`config.mk`:
```
export PLATFORM = ihp-sg13g2
export DESIGN_NAME = div_unit_cdb
export DESIGN_NICKNAME = d
export VERILOG_FILES = /design/src/rtl/div_unit_cdb.sv
export SDC_FILE = /design/constraint.sdc
export NUM_CORES = 2
export LEC_CHECK = 0
export BUFFER_PORTS_ARGS = -buffer_cell sg13g2_buf_2
export CAP_MARGIN = 30
export CORE_ASPECT_RATIO = 0.7
export CORE_MARGIN = 20
export CORE_UTILIZATION = 50
export CTS_BUF_LIST = sg13g2_buf_16
export CTS_CLUSTER_DIAMETER = 40
export CTS_CLUSTER_SIZE = 4
export DETAILED_ROUTE_END_ITERATION = 10
export MAX_ROUTING_LAYER = Metal4
export PLACE_DENSITY_LB_ADDON = 0.1
export SLEW_MARGIN = 20
export SYNTH_ARGS = -nofsm -noshare
export SYNTH_HDL_FRONTEND = slang
export SYNTH_SLANG_ARGS = --single-unit
```
`constraint.sdc`:
```
create_clock -name clk -period 96.8 [get_ports clk]
set_input_delay 19.36 -clock clk [delete_from_list [all_inputs] [get_ports clk]]
set_output_delay 19.36 -clock clk [all_outputs]
set_load 0.02 [all_outputs]
```
`src/rtl/div_unit_cdb.sv`:
```
// div_unit_cdb: Tomasulo divide functional unit with three reservation
// stations and the common data bus arbiter. Only one unsigned division
// runs at a time.
//
// State table for the divider FSM:
//   state    | meaning
//   DIV_IDLE | no division running; a ready station may start
//   DIV_EXEC | quotient latched, latency counter running down
//   DIV_HOLD | result pending on cdb_request/cdb_out until granted
//
// Ports:
//   clk, rst                     clock (rising edge), async active-high reset
//   issue, q1_in, q2_in,
//   v1_in, v2_in                 divide issue with operand tags/values
//   alu/mul/ls_cdb_request,
//   alu/mul/ls_cdb_in            external CDB requests {tag, data}
//   all_busy                     all three stations occupied
//   cdb_request, cdb_out         pending divide result {tag, quotient}
//   cdb                          registered bus {valid, tag, data}
module div_unit_cdb #(
  parameter int         DIV_LATENCY = 4,
  parameter logic [4:0] UNIT_ID     = 5'b00100
) (
  input  logic        clk,
  input  logic        rst,
  input  logic        issue,
  input  logic [7:0]  q1_in,
  input  logic [7:0]  q2_in,
  input  logic [31:0] v1_in,
  input  logic [31:0] v2_in,
  input  logic        alu_cdb_request,
  input  logic        mul_cdb_request,
  input  logic        ls_cdb_request,
  input  logic [39:0] alu_cdb_in,
  input  logic [39:0] mul_cdb_in,
  input  logic [39:0] ls_cdb_in,
  output logic        all_busy,
  output logic        cdb_request,
  output logic [39:0] cdb_out,
  output logic [40:0] cdb
);

  localparam int CNT_W = (DIV_LATENCY > 2) ? $clog2(DIV_LATENCY) : 1;
  localparam logic [CNT_W-1:0] CNT_LOAD = CNT_W'(DIV_LATENCY - 1);

  typedef enum logic [1:0] {DIV_IDLE, DIV_EXEC, DIV_HOLD} div_state_t;

  div_state_t       state, state_nx;
  logic [CNT_W-1:0] cnt, cnt_nx;
  logic [1:0]       cur_idx;
  logic [31:0]      quot;

  logic [2:0]  rs_busy, rs_exec, rs_ready;
  logic [7:0]  rs_q1 [3];
  logic [7:0]  rs_q2 [3];
  logic [31:0] rs_v1 [3];
  logic [31:0] rs_v2 [3];

  logic        cdb_valid;
  logic [7:0]  cdb_tag;
  logic [31:0] cdb_data;
  logic [2:0]  cur_lo;
  logic        granted, issue_ok, start;
  logic [1:0]  issue_idx, start_idx;
  logic [31:0] sel_v1, sel_v2, sel_quot;

  assign cdb_valid = cdb[40];
  assign cdb_tag   = cdb[39:32];
  assign cdb_data  = cdb[31:0];

  assign cur_lo   = 3'(cur_idx) + 3'd1;
  // Our own tag on the bus is the grant; drop the request in that cycle so
  // the arbiter never broadcasts the same result twice.
  assign granted     = (state == DIV_HOLD) && cdb_valid && (cdb_tag == {UNIT_ID, cur_lo});
  assign cdb_request = (state == DIV_HOLD) && !granted;
  assign cdb_out     = (state == DIV_HOLD) ? {UNIT_ID, cur_lo, quot} : 40'd0;

  assign all_busy = &rs_busy;
  assign issue_ok = issue && !all_busy;

  always_comb begin
    for (int i = 0; i < 3; i++) begin
      rs_ready[i] = rs_busy[i] && !rs_exec[i] && (rs_q1[i] == 8'd0) && (rs_q2[i] == 8'd0);
    end
  end

  always_comb begin
    issue_idx = 2'd2;
    if (!rs_busy[0])      issue_idx = 2'd0;
    else if (!rs_busy[1]) issue_idx = 2'd1;
  end

  always_comb begin
    start_idx = 2'd0;
    sel_v1    = rs_v1[0];
    sel_v2    = rs_v2[0];
    if (rs_ready[0]) begin
      start_idx = 2'd0;
    end else if (rs_ready[1]) begin
      start_idx = 2'd1;
      sel_v1    = rs_v1[1];
      sel_v2    = rs_v2[1];
    end else begin
      start_idx = 2'd2;
      sel_v1    = rs_v1[2];
      sel_v2    = rs_v2[2];
    end
  end

  assign sel_quot = (sel_v2 == 32'd0) ? 32'hFFFF_FFFF : sel_v1 / sel_v2;

  // A new division may start on the same edge the previous result is granted.
  assign start = ((state == DIV_IDLE) || granted) && (|rs_ready);

  always_comb begin
    state_nx = state;
    cnt_nx   = cnt;
    case (state)
      DIV_IDLE: ;
      DIV_EXEC: begin
        if (cnt == CNT_W'(1)) state_nx = DIV_HOLD;
        else                  cnt_nx   = cnt - CNT_W'(1);
      end
      DIV_HOLD: if (granted) state_nx = DIV_IDLE;
      default:  state_nx = DIV_IDLE;
    endcase
    if (start) begin
      state_nx = (DIV_LATENCY == 1) ? DIV_HOLD : DIV_EXEC;
      cnt_nx   = CNT_LOAD;
    end
  end

  always_ff @(posedge clk or posedge rst) begin
    if (rst) begin
      state   <= DIV_IDLE;
      cnt     <= '0;
      cur_idx <= 2'd0;
      quot    <= 32'd0;
    end else begin
      state <= state_nx;
      cnt   <= cnt_nx;
      if (start) begin
        cur_idx <= start_idx;
        quot    <= sel_quot;
      end
    end
  end

  always_ff @(posedge clk or posedge rst) begin
    if (rst) begin
      rs_busy <= 3'b000;
      rs_exec <= 3'b000;
      for (int i = 0; i < 3; i++) begin
        rs_q1[i] <= 8'd0;
        rs_q2[i] <= 8'd0;
        rs_v1[i] <= 32'd0;
        rs_v2[i] <= 32'd0;
      end
    end else begin
      for (int i = 0; i < 3; i++) begin
        if (granted && (cur_idx == 2'(i))) begin
          rs_busy[i] <= 1'b0;
          rs_exec[i] <= 1'b0;
        end else if (rs_busy[i]) begin
          if (cdb_valid && (cdb_tag != 8'd0) && (rs_q1[i] == cdb_tag)) begin
            rs_q1[i] <= 8'd0;
            rs_v1[i] <= cdb_data;
          end
          if (cdb_valid && (cdb_tag != 8'd0) && (rs_q2[i] == cdb_tag)) begin
            rs_q2[i] <= 8'd0;
            rs_v2[i] <= cdb_data;
          end
          if (start && (start_idx == 2'(i))) rs_exec[i] <= 1'b1;
        end else if (issue_ok && (issue_idx == 2'(i))) begin
          rs_busy[i] <= 1'b1;
          rs_exec[i] <= 1'b0;
          // Operand broadcast on the issue edge is captured directly.
          if (cdb_valid && (q1_in != 8'd0) && (cdb_tag == q1_in)) begin
            rs_q1[i] <= 8'd0;
            rs_v1[i] <= cdb_data;
          end else begin
            rs_q1[i] <= q1_in;
            rs_v1[i] <= v1_in;
          end
          if (cdb_valid && (q2_in != 8'd0) && (cdb_tag == q2_in)) begin
            rs_q2[i] <= 8'd0;
            rs_v2[i] <= cdb_data;
          end else begin
            rs_q2[i] <= q2_in;
            rs_v2[i] <= v2_in;
          end
        end
      end
    end
  end

  // Fixed priority: ALU > mul > div > load/store.
  always_ff @(posedge clk or posedge rst) begin
    if (rst) begin
      cdb <= 41'd0;
    end else if (alu_cdb_request) begin
      cdb <= {1'b1, alu_cdb_in};
    end else if (mul_cdb_request) begin
      cdb <= {1'b1, mul_cdb_in};
    end else if (cdb_request) begin
      cdb <= {1'b1, cdb_out};
    end else if (ls_cdb_request) begin
      cdb <= {1'b1, ls_cdb_in};
    end else begin
      cdb <= 41'd0;
    end
  end

endmodule

```
`ihp-sg13g2_excerpts/config.mk`:
```
# Excerpt of ihp-sg13g2/config.mk
# The design's config.mk overrides what is set with ?=.
export DONT_USE_CELLS += \
sg13g2_lgcp_1 \
sg13g2_sighold \
sg13g2_slgcp_1 \
sg13g2_dfrbp_2
export IO_PLACER_V ?= Metal2
export IO_PLACER_H ?= Metal3
export CORE_MARGIN ?= 17.5
export PLACE_DENSITY ?= 0.65
export MIN_ROUTING_LAYER    ?= Metal2
export MAX_ROUTING_LAYER    ?= Metal5
```
`ihp-sg13g2_excerpts/tech.lef`:
```
# Excerpt of ihp-sg13g2/lef/sg13g2_tech.lef
LAYER Metal2
  TYPE ROUTING ;
  DIRECTION VERTICAL ;
  PITCH 0.48 ;
  WIDTH 0.20 ;
END Metal2
LAYER Metal3
  TYPE ROUTING ;
  DIRECTION HORIZONTAL ;
  PITCH 0.42 ;
  WIDTH 0.20 ;
END Metal3
LAYER Metal4
  TYPE ROUTING ;
  DIRECTION VERTICAL ;
  PITCH 0.48 ;
  WIDTH 0.20 ;
END Metal4
LAYER Metal5
  TYPE ROUTING ;
  DIRECTION HORIZONTAL ;
  PITCH 0.42 ;
  WIDTH 0.20 ;
END Metal5
# Excerpt of ihp-sg13g2/lef/sg13g2_stdcell.lef
SITE CoreSite
  CLASS CORE ;
  SIZE 0.48 BY 3.78 ;
END CoreSite
```
`ihp-sg13g2_excerpts/setRC.tcl`:
```
# Excerpt of ihp-sg13g2/setRC.tcl
# Resistance in kohm and capacitance in pF, per um of wire. Final timing uses extracted values instead.
set_layer_rc -layer Metal2 -resistance 2.53519E-03 -capacitance 1.69121E-04
set_layer_rc -layer Metal3 -resistance 1.54329E-03 -capacitance 1.82832E-04
set_layer_rc -layer Metal4 -resistance 6.31424E-04 -capacitance 1.66454E-04
set_layer_rc -layer Metal5 -resistance 6.84051E-04 -capacitance 8.57431E-05
set_wire_rc -signal -resistance 2.07259E-03 -capacitance 1.73072E-04
set_wire_rc -clock -resistance 2.48603E-03 -capacitance 1.44812E-04
```
`ihp-sg13g2_excerpts/cells.lib`:
```
/* Parts of the Liberty data used for synthesis and timing (excerpt, values as in the source).
   Cells: for some kinds of gate, the type with the most instances after synthesis. It also covers
   part of the worst setup path after layout. Delay tables are given for some arcs of that path.
   Everything else is left out. */
/* ihp-sg13g2/lib/sg13g2_stdcell_typ_1p20V_25C.lib */
library (sg13g2_stdcell_typ_1p20V_25C) {
  delay_model : table_lookup;
  capacitive_load_unit (1,pf);
  leakage_power_unit : "1pW";
  time_unit : "1ns";
  voltage_unit : "1V";
  input_threshold_pct_fall : 50;
  input_threshold_pct_rise : 50;
  nom_temperature : 25;
  nom_voltage : 1.2;
  output_threshold_pct_fall : 50;
  output_threshold_pct_rise : 50;
  slew_lower_threshold_pct_fall : 20;
  slew_lower_threshold_pct_rise : 20;
  slew_upper_threshold_pct_fall : 80;
  slew_upper_threshold_pct_rise : 80;
  operating_conditions (sg13g2_stdcell_typ_1p20V_25C) {
    process : 1;
    temperature : 25;
    voltage : 1.2;
  }
  lu_table_template (TIMING_DELAY_7x7ds1) {
    variable_1 : input_net_transition;
    variable_2 : total_output_net_capacitance;
  }
  cell (sg13g2_buf_1) {
    area : 7.2576;
    pin (X) {
      direction : "output";
      function : "A";
      timing () {
        related_pin : "A";
        timing_sense : positive_unate;
        timing_type : combinational;
        cell_rise (TIMING_DELAY_7x7ds1) {
          index_1 ("0.0186, 0.0966, 0.174, 0.3294, 0.6408, 1.263, 2.5074");
          index_2 ("0.001, 0.0234, 0.039, 0.0648, 0.108, 0.18, 0.3");
          values ( \
            "0.0497009, 0.115315, 0.158891, 0.230819, 0.350969, 0.551218, 0.884669", \
            "0.0829743, 0.149228, 0.192875, 0.26469, 0.385024, 0.585176, 0.91895", \
            "0.103788, 0.170779, 0.214343, 0.286279, 0.406452, 0.606907, 0.940268", \
            "0.132908, 0.202704, 0.246186, 0.317797, 0.437829, 0.63809, 0.971759", \
            "0.172056, 0.249008, 0.292117, 0.363637, 0.483223, 0.683356, 1.01661", \
            "0.224761, 0.315172, 0.358203, 0.429152, 0.5489, 0.747993, 1.08054", \
            "0.295565, 0.406667, 0.45348, 0.525325, 0.64542, 0.845755, 1.1786" \
          );
        }
      }
    }
    pin (A) {
      direction : "input";
      capacitance : 0.00226339;
      rise_capacitance : 0.00229273;
      fall_capacitance : 0.00223405;
    }
  }
  cell (sg13g2_nand2_1) {
    area : 7.2576;
    cell_leakage_power : 81.2456;
    pin (Y) {
      direction : "output";
      function : "!(A*B)";
    }
    pin (A) {
      direction : "input";
      capacitance : 0.00288593;
      rise_capacitance : 0.00292764;
      fall_capacitance : 0.00284422;
    }
    pin (B) {
      direction : "input";
      capacitance : 0.00297812;
      rise_capacitance : 0.00309603;
      fall_capacitance : 0.0028602;
    }
  }
  cell (sg13g2_nor2_1) {
    area : 7.2576;
    cell_leakage_power : 82.9235;
    pin (Y) {
      direction : "output";
      function : "!(A+B)";
    }
    pin (A) {
      direction : "input";
      capacitance : 0.00304068;
      rise_capacitance : 0.00301218;
      fall_capacitance : 0.00306918;
    }
    pin (B) {
      direction : "input";
      capacitance : 0.00291906;
      rise_capacitance : 0.00299277;
      fall_capacitance : 0.00284534;
    }
  }
  cell (sg13g2_o21ai_1) {
    area : 9.072;
    cell_leakage_power : 126.64;
    pin (Y) {
      direction : "output";
      function : "!((A1+A2)*B1)";
      timing () {
        related_pin : "A2";
        timing_sense : negative_unate;
        timing_type : combinational;
        cell_rise (TIMING_DELAY_7x7ds1) {
          index_1 ("0.0186, 0.0966, 0.174, 0.3294, 0.6408, 1.263, 2.5074");
          index_2 ("0.001, 0.0234, 0.039, 0.0648, 0.108, 0.18, 0.3");
          values ( \
            "0.0584838, 0.216364, 0.323736, 0.501108, 0.797254, 1.29094, 2.11355", \
            "0.0878974, 0.251992, 0.359716, 0.537206, 0.834034, 1.32767, 2.1505", \
            "0.108542, 0.286795, 0.394957, 0.572486, 0.869307, 1.3633, 2.186", \
            "0.138326, 0.351492, 0.466028, 0.646014, 0.942668, 1.43697, 2.25916", \
            "0.182284, 0.454787, 0.590403, 0.787454, 1.09313, 1.58775, 2.4096", \
            "0.246029, 0.602823, 0.773941, 1.01491, 1.36082, 1.8818, 2.7062", \
            "0.341258, 0.812032, 1.03885, 1.34698, 1.78162, 2.39048, 3.28783" \
          );
        }
      }
    }
    pin (A1) {
      direction : "input";
      capacitance : 0.00337155;
      rise_capacitance : 0.00346418;
      fall_capacitance : 0.00327892;
    }
    pin (A2) {
      direction : "input";
      capacitance : 0.0033406;
      rise_capacitance : 0.00352754;
      fall_capacitance : 0.00315366;
    }
    pin (B1) {
      direction : "input";
      capacitance : 0.00320963;
      rise_capacitance : 0.00329962;
      fall_capacitance : 0.00311964;
    }
  }
  cell (sg13g2_xnor2_1) {
    area : 14.5152;
    cell_leakage_power : 194.767;
    pin (Y) {
      direction : "output";
      function : "!(A^B)";
    }
    pin (A) {
      direction : "input";
      capacitance : 0.00562179;
      rise_capacitance : 0.00565498;
      fall_capacitance : 0.0055886;
    }
    pin (B) {
      direction : "input";
      capacitance : 0.00508831;
      rise_capacitance : 0.00510961;
      fall_capacitance : 0.00506701;
    }
  }
}
```
Cells and area after synthesis, for the excerpt's cell types
Cells by type: o21ai_1 (number 1049, total area 9516.5 µm²); nand2_1 (number 988, total area 7170.5 µm²); xnor2_1 (number 881, total area 12787.9 µm²); nor2_1 (number 809, total area 5871.4 µm²); buf_1 (number 662, total area 4804.5 µm²); types not in the excerpt (43) (number 6134, total area 86394.5 µm²); total (number 10523, total area 126545.4 µm²).

Cell delays on the worst setup path of the routed design
Extracted parasitics: loads include the wires, and delays are computed at the effective capacitance, not at the whole load.

Kind: register to register. Launch clock arrival: 0.3499 ns.

Arcs: dfrbpq_1 (timing arc CLK -> Q, edges rise -> fall, input wire delay 0.0000 ns, input transition 0.0205 ns, load capacitance 0.0221 pF, arc delay 0.2067 ns, output arrival 0.5566 ns); nor4_2 (timing arc A -> Y, edges fall -> rise, input wire delay 0.0002 ns, input transition 0.0753 ns, load capacitance 0.0526 pF, arc delay 0.4384 ns, output arrival 0.9951 ns); nand3_1 (timing arc B -> Y, edges rise -> fall, input wire delay 0.0023 ns, input transition 0.4819 ns, load capacitance 0.0282 pF, arc delay 0.3846 ns, output arrival 1.3821 ns); buf_1 (timing arc A -> X, edges fall -> fall, input wire delay 0.0005 ns, input transition 0.2993 ns, load capacitance 0.0271 pF, arc delay 0.1965 ns, output arrival 1.5791 ns); o21ai_1 (timing arc A2 -> Y, edges fall -> rise, input wire delay 0.0006 ns, input transition 0.0928 ns, load capacitance 0.0103 pF, arc delay 0.1544 ns, output arrival 1.7341 ns); a22oi_1 (timing arc B1 -> Y, edges rise -> fall, input wire delay 0.0001 ns, input transition 0.1382 ns, load capacitance 0.0816 pF, arc delay 0.4250 ns, output arrival 2.1592 ns); nor4_1 (timing arc C -> Y, edges fall -> rise, input wire delay 0.0006 ns, input transition 0.4796 ns, load capacitance 0.0539 pF, arc delay 0.8741 ns, output arrival 3.0339 ns); nand4_1 (timing arc C -> Y, edges rise -> fall, input wire delay 0.0002 ns, input transition 0.9386 ns, load capacitance 0.0147 pF, arc delay 0.3855 ns, output arrival 3.4196 ns); nor3_1 (timing arc B -> Y, edges fall -> rise, input wire delay 0.0001 ns, input transition 0.2904 ns, load capacitance 0.0303 pF, arc delay 0.4241 ns, output arrival 3.8437 ns); a21oi_1 (timing arc A1 -> Y, edges rise -> fall, input wire delay 0.0002 ns, input transition 0.4126 ns, load capacitance 0.0285 pF, arc delay 0.3226 ns, output arrival 4.1665 ns); a21oi_1 (timing arc B1 -> Y, edges fall -> rise, input wire delay 0.0004 ns, input transition 0.2440 ns, load capacitance 0.0096 pF, arc delay 0.1658 ns, output arrival 4.3327 ns); buf_1 (timing arc A -> X, edges rise -> rise, input wire delay 0.0001 ns, input transition 0.1344 ns, load capacitance 0.0412 pF, arc delay 0.2091 ns, output arrival 4.5418 ns); (+275 left out); a21o_2 (timing arc A2 -> X, edges rise -> rise, input wire delay 0.0001 ns, input transition 0.1370 ns, load capacitance 0.0113 pF, arc delay 0.1551 ns, output arrival 57.4136 ns); buf_1 (timing arc A -> X, edges rise -> rise, input wire delay 0.0001 ns, input transition 0.0414 ns, load capacitance 0.0550 pF, arc delay 0.2129 ns, output arrival 57.6266 ns); buf_1 (timing arc A -> X, edges rise -> rise, input wire delay 0.0015 ns, input transition 0.2284 ns, load capacitance 0.0306 pF, arc delay 0.2017 ns, output arrival 57.8298 ns); a221oi_1 (timing arc B1 -> Y, edges rise -> fall, input wire delay 0.0006 ns, input transition 0.1313 ns, load capacitance 0.0061 pF, arc delay 0.1119 ns, output arrival 57.9422 ns); xnor2_1 (timing arc B -> Y, edges fall -> rise, input wire delay 0.0000 ns, input transition 0.1017 ns, load capacitance 0.0179 pF, arc delay 0.1835 ns, output arrival 58.1258 ns); o21ai_1 (timing arc A2 -> Y, edges rise -> fall, input wire delay 0.0002 ns, input transition 0.1851 ns, load capacitance 0.0038 pF, arc delay 0.0920 ns, output arrival 58.2180 ns); a221oi_1 (timing arc B1 -> Y, edges fall -> rise, input wire delay 0.0000 ns, input transition 0.0858 ns, load capacitance 0.0033 pF, arc delay 0.1392 ns, output arrival 58.3572 ns); or2_1 (timing arc B -> X, edges rise -> rise, input wire delay 0.0000 ns, input transition 0.1394 ns, load capacitance 0.0089 pF, arc delay 0.1218 ns, output arrival 58.4791 ns); o21ai_1 (timing arc A2 -> Y, edges rise -> fall, input wire delay 0.0001 ns, input transition 0.0480 ns, load capacitance 0.0059 pF, arc delay 0.0698 ns, output arrival 58.5490 ns); a21o_1 (timing arc A1 -> X, edges fall -> fall, input wire delay 0.0000 ns, input transition 0.0866 ns, load capacitance 0.0350 pF, arc delay 0.2082 ns, output arrival 58.7572 ns); a221oi_1 (timing arc B1 -> Y, edges fall -> rise, input wire delay 0.0014 ns, input transition 0.1190 ns, load capacitance 0.0205 pF, arc delay 0.3062 ns, output arrival 59.0649 ns); o21ai_1 (timing arc B1 -> Y, edges rise -> fall, input wire delay 0.0006 ns, input transition 0.3106 ns, load capacitance 0.0047 pF, arc delay 0.1027 ns, output arrival 59.1683 ns).

Data arrival time: 59.1683 ns. Required time: 97.0019 ns. Path slack: 37.8336 ns.

==> flow_metrics.py <==
metrics = {
    "clock_tree": {
        "clk_pin_slew_ns": 0.02,
        "postCtsSetupBuffers": 0,
        "cts_buffers": 110,
        "cts_tree": "built",
        "clock_sinks": 325,
        "hold_buffers": 0,
        "htree_levels": 4,
        "clockBufferDepth": 3,
        "clkLatencyLatePin_ns": 0.36,
        "cts-resized-gates": 0,
        "cts-root-buf": "buf_16",
    },
    "sta": {
        "fmax_mhz": 17.0,
        "hold_viol": 0,
        "totalNegativeSetupSlack_ns": 0,
        "slew_viol_final": 0,
        "post-route-period-util_pct": 60.9,
        "setup_violations": 0,
        "fanout_violations": 1,
        "grt_setup_unrepaired": "no",
        "worstMarginPinSlew_ns": 1.08,
        "fin_skew_ns": 0.0268,
        "slew_headroom_pct": 57.0,
        "period_minus_slack_ns": 58.97,
    },
    "critical_path": {
        "crit_arrival_ns": 59.17,
        "cp-start-kind": "flip-flop",
        "critPathMaxFanout": 8,
        "critPathRequiredTime_ns": 97.00,
        "crit_path_max_incr_delay_ns": 0.87,
        "ff2ff_path_depth": 298,
        "cp_common_cell": "o21ai_1",
        "worst_setup_path_end_kind": "flip-flop",
        "critical_path_class": "flip-flop to flip-flop",
        "critPathSlowestCell": "nor4_1",
    },
    "synthesis": {
        "syn_avg_cell_area_sq_um": 12.0,
        "synth.distinct_cells": 48,
        "syn_area_sq_mm": 0.127,
        "yosys_warnings": 1,
        "syn-instance-count": 10500,
        "ys_seq_elements": 325,
        "ys_seq_area_share_pct": 12.6,
        "dominantRegCellSynth": "dfrbpq_1",
    },
    "status": {
        "violations": "fanout limit",
        "status": "finished, violations left",
    },
    "hold_path": {
        "hold_depth": 2,
        "hp-class": "flip-flop to flip-flop",
    },
    "finish": {
        "num-nets-final": 10300,
        "final_common_cell": "o21ai_1",
        "layout_common_cells": "1049 x o21ai_1, 988 x nand2_1, 881 x xnor2_1, 851 x buf_1, 809 x nor2_1",
        "layout-drive-gt1-share_pct": 7.30,
        "area_growth_pct": -5.49,
    },
    "grt": {
        "antenna_found_initial": 7,
        "grt_pass1_wl_um": 578000,
        "grt_max_degree": 17,
        "grt_pass1_vias": 74100,
        "grtUsageTotal_pct": 23.1,
        "grt.overflow.total": 0,
    },
    "drt": {
        "post-route-drc-count": 0,
        "drt_first_iter_violations": 5943,
        "postRouteAntennaNets": 0,
        "firstDrtPassIters": 7,
        "wire_per_inst_um": 40.0,
        "routed_via_density": 7.46,
        "vias": 75500,
        "wl_um": 405000,
    },
    "die": {
        "ioPinCount": 289,
        "tap_cells": 0,
        "start_util_pct": 50.6,
        "rows": 110,
        "core_sq_mm": 0.250,
        "die_area_sq_mm": 0.296,
        "die_height_um": 461,
        "die_x_um": 641,
    },
    "place": {
        "place.gp.congestion": 0.767,
        "io_buffers": 284,
        "dpl.hpwl_um": 339000,
    },
    "run": {
        "drv_cap": 0,
    },
}
==> per-layer routing <==
layer / wire length, um / global-route usage [%]
Metal2: 162000 / 33.3
Metal3: 218000 / 33.2
Metal4: 24100 / 0.510
Metal5: 0 / -
==> worst max-delay path, delay by kind of cell (launching register included) <==
family                 cells  cell delay [ns]
AO/OA/AOI/OAI            155            31.00
XOR/XNOR                  10             2.45
flip-flops                 1             0.21
buffers and inverters     36             7.36
multiplexers               4             0.82
AND/OR/NAND/NOR           93            16.90
==> stage by stage <==
stage	cells	area, sq um	utilization (%)	setup slack (ns)	hold WS (ns)
floorplan	10500	127000	-	56.85	0.270
global placement	9976	114000	45.7	41.93	0.284
finish	10100	120000	47.9	37.83	0.301
CTS	10100	120000	47.9	39.81	0.301
detailed placement	9976	114000	45.7	40.07	0.294
global route	10100	120000	47.9	33.59	0.319
==> state kept, by name, summed over array words and instances (netlist names) <==
signal / flops
rs_exec: 3
cur_idx: 2
rs_v2: 96
rs_q2: 24
state: 2
rs_v1: 96
rs_busy: 3
rs_q1: 24
cnt: 2
cdb: 41
quot: 32
==> Yosys cell counts (109+ instances only) <==
cell / instances / area (sq um)
a221oi_1: 319 / 4630
nand2b_1: 190 / 1720
or2_1: 145 / 1320
nor2_1: 809 / 5870
mux2_1: 477 / 8650
buf_1: 662 / 4800
a21oi_1: 734 / 6660
xnor2_1: 881 / 12800
xor2_1: 140 / 2030
buf_8: 222 / 5240
a22oi_1: 238 / 2580
nor3_1: 250 / 2270
o21ai_1: 1049 / 9520
inv_1: 273 / 1490
nor4_1: 109 / 1190
dfrbpq_1: 325 / 15900
and2_1: 305 / 2770
buf_4: 401 / 5820
buf_2: 358 / 3250
nand2_1: 988 / 7170
nand4_1: 145 / 1580
nand3_1: 436 / 3960
a21o_1: 298 / 3780
==> cell families after synthesis <==
family | synth area share (%)
buf+inv | 17.9
other cells | 0.00574
compound gates | 22.7
mux | 6.92
flops | 12.6
xor+xnor | 11.7
simple gates | 28.2
==> final timing paths <==
path | startpoint | to | slack, ns
max in group asynchronous | rst | rs_v2[21] | 75.55
min in group asynchronous | rst | quot[1] | 19.41
setup / recovery | rs_q2[13] | quot[0] | 37.83
hold / removal | quot[9] | quot[9] | 0.30
setup reg to reg | rs_q2[13] | quot[0] | 37.83
hold reg to reg | quot[9] | quot[9] | 0.30
==> final cells by class <==
class | count | area, sq um
diodes | 1 | 5.44
clock buffers | 113 | 5130
clock inverters | 31 | 200
fillers | 15800 | 130000
inverters | 286 | 1580
multi-input cells | 8225 | 88000
flip-flops and latches | 325 | 15900
tie cells | 4 | 29.0
repair buffers | 1136 | 8760
Power is left out: the tool's default activity adds up to more than one toggle a clock period on the data nets, which glitch-free logic cannot reach.
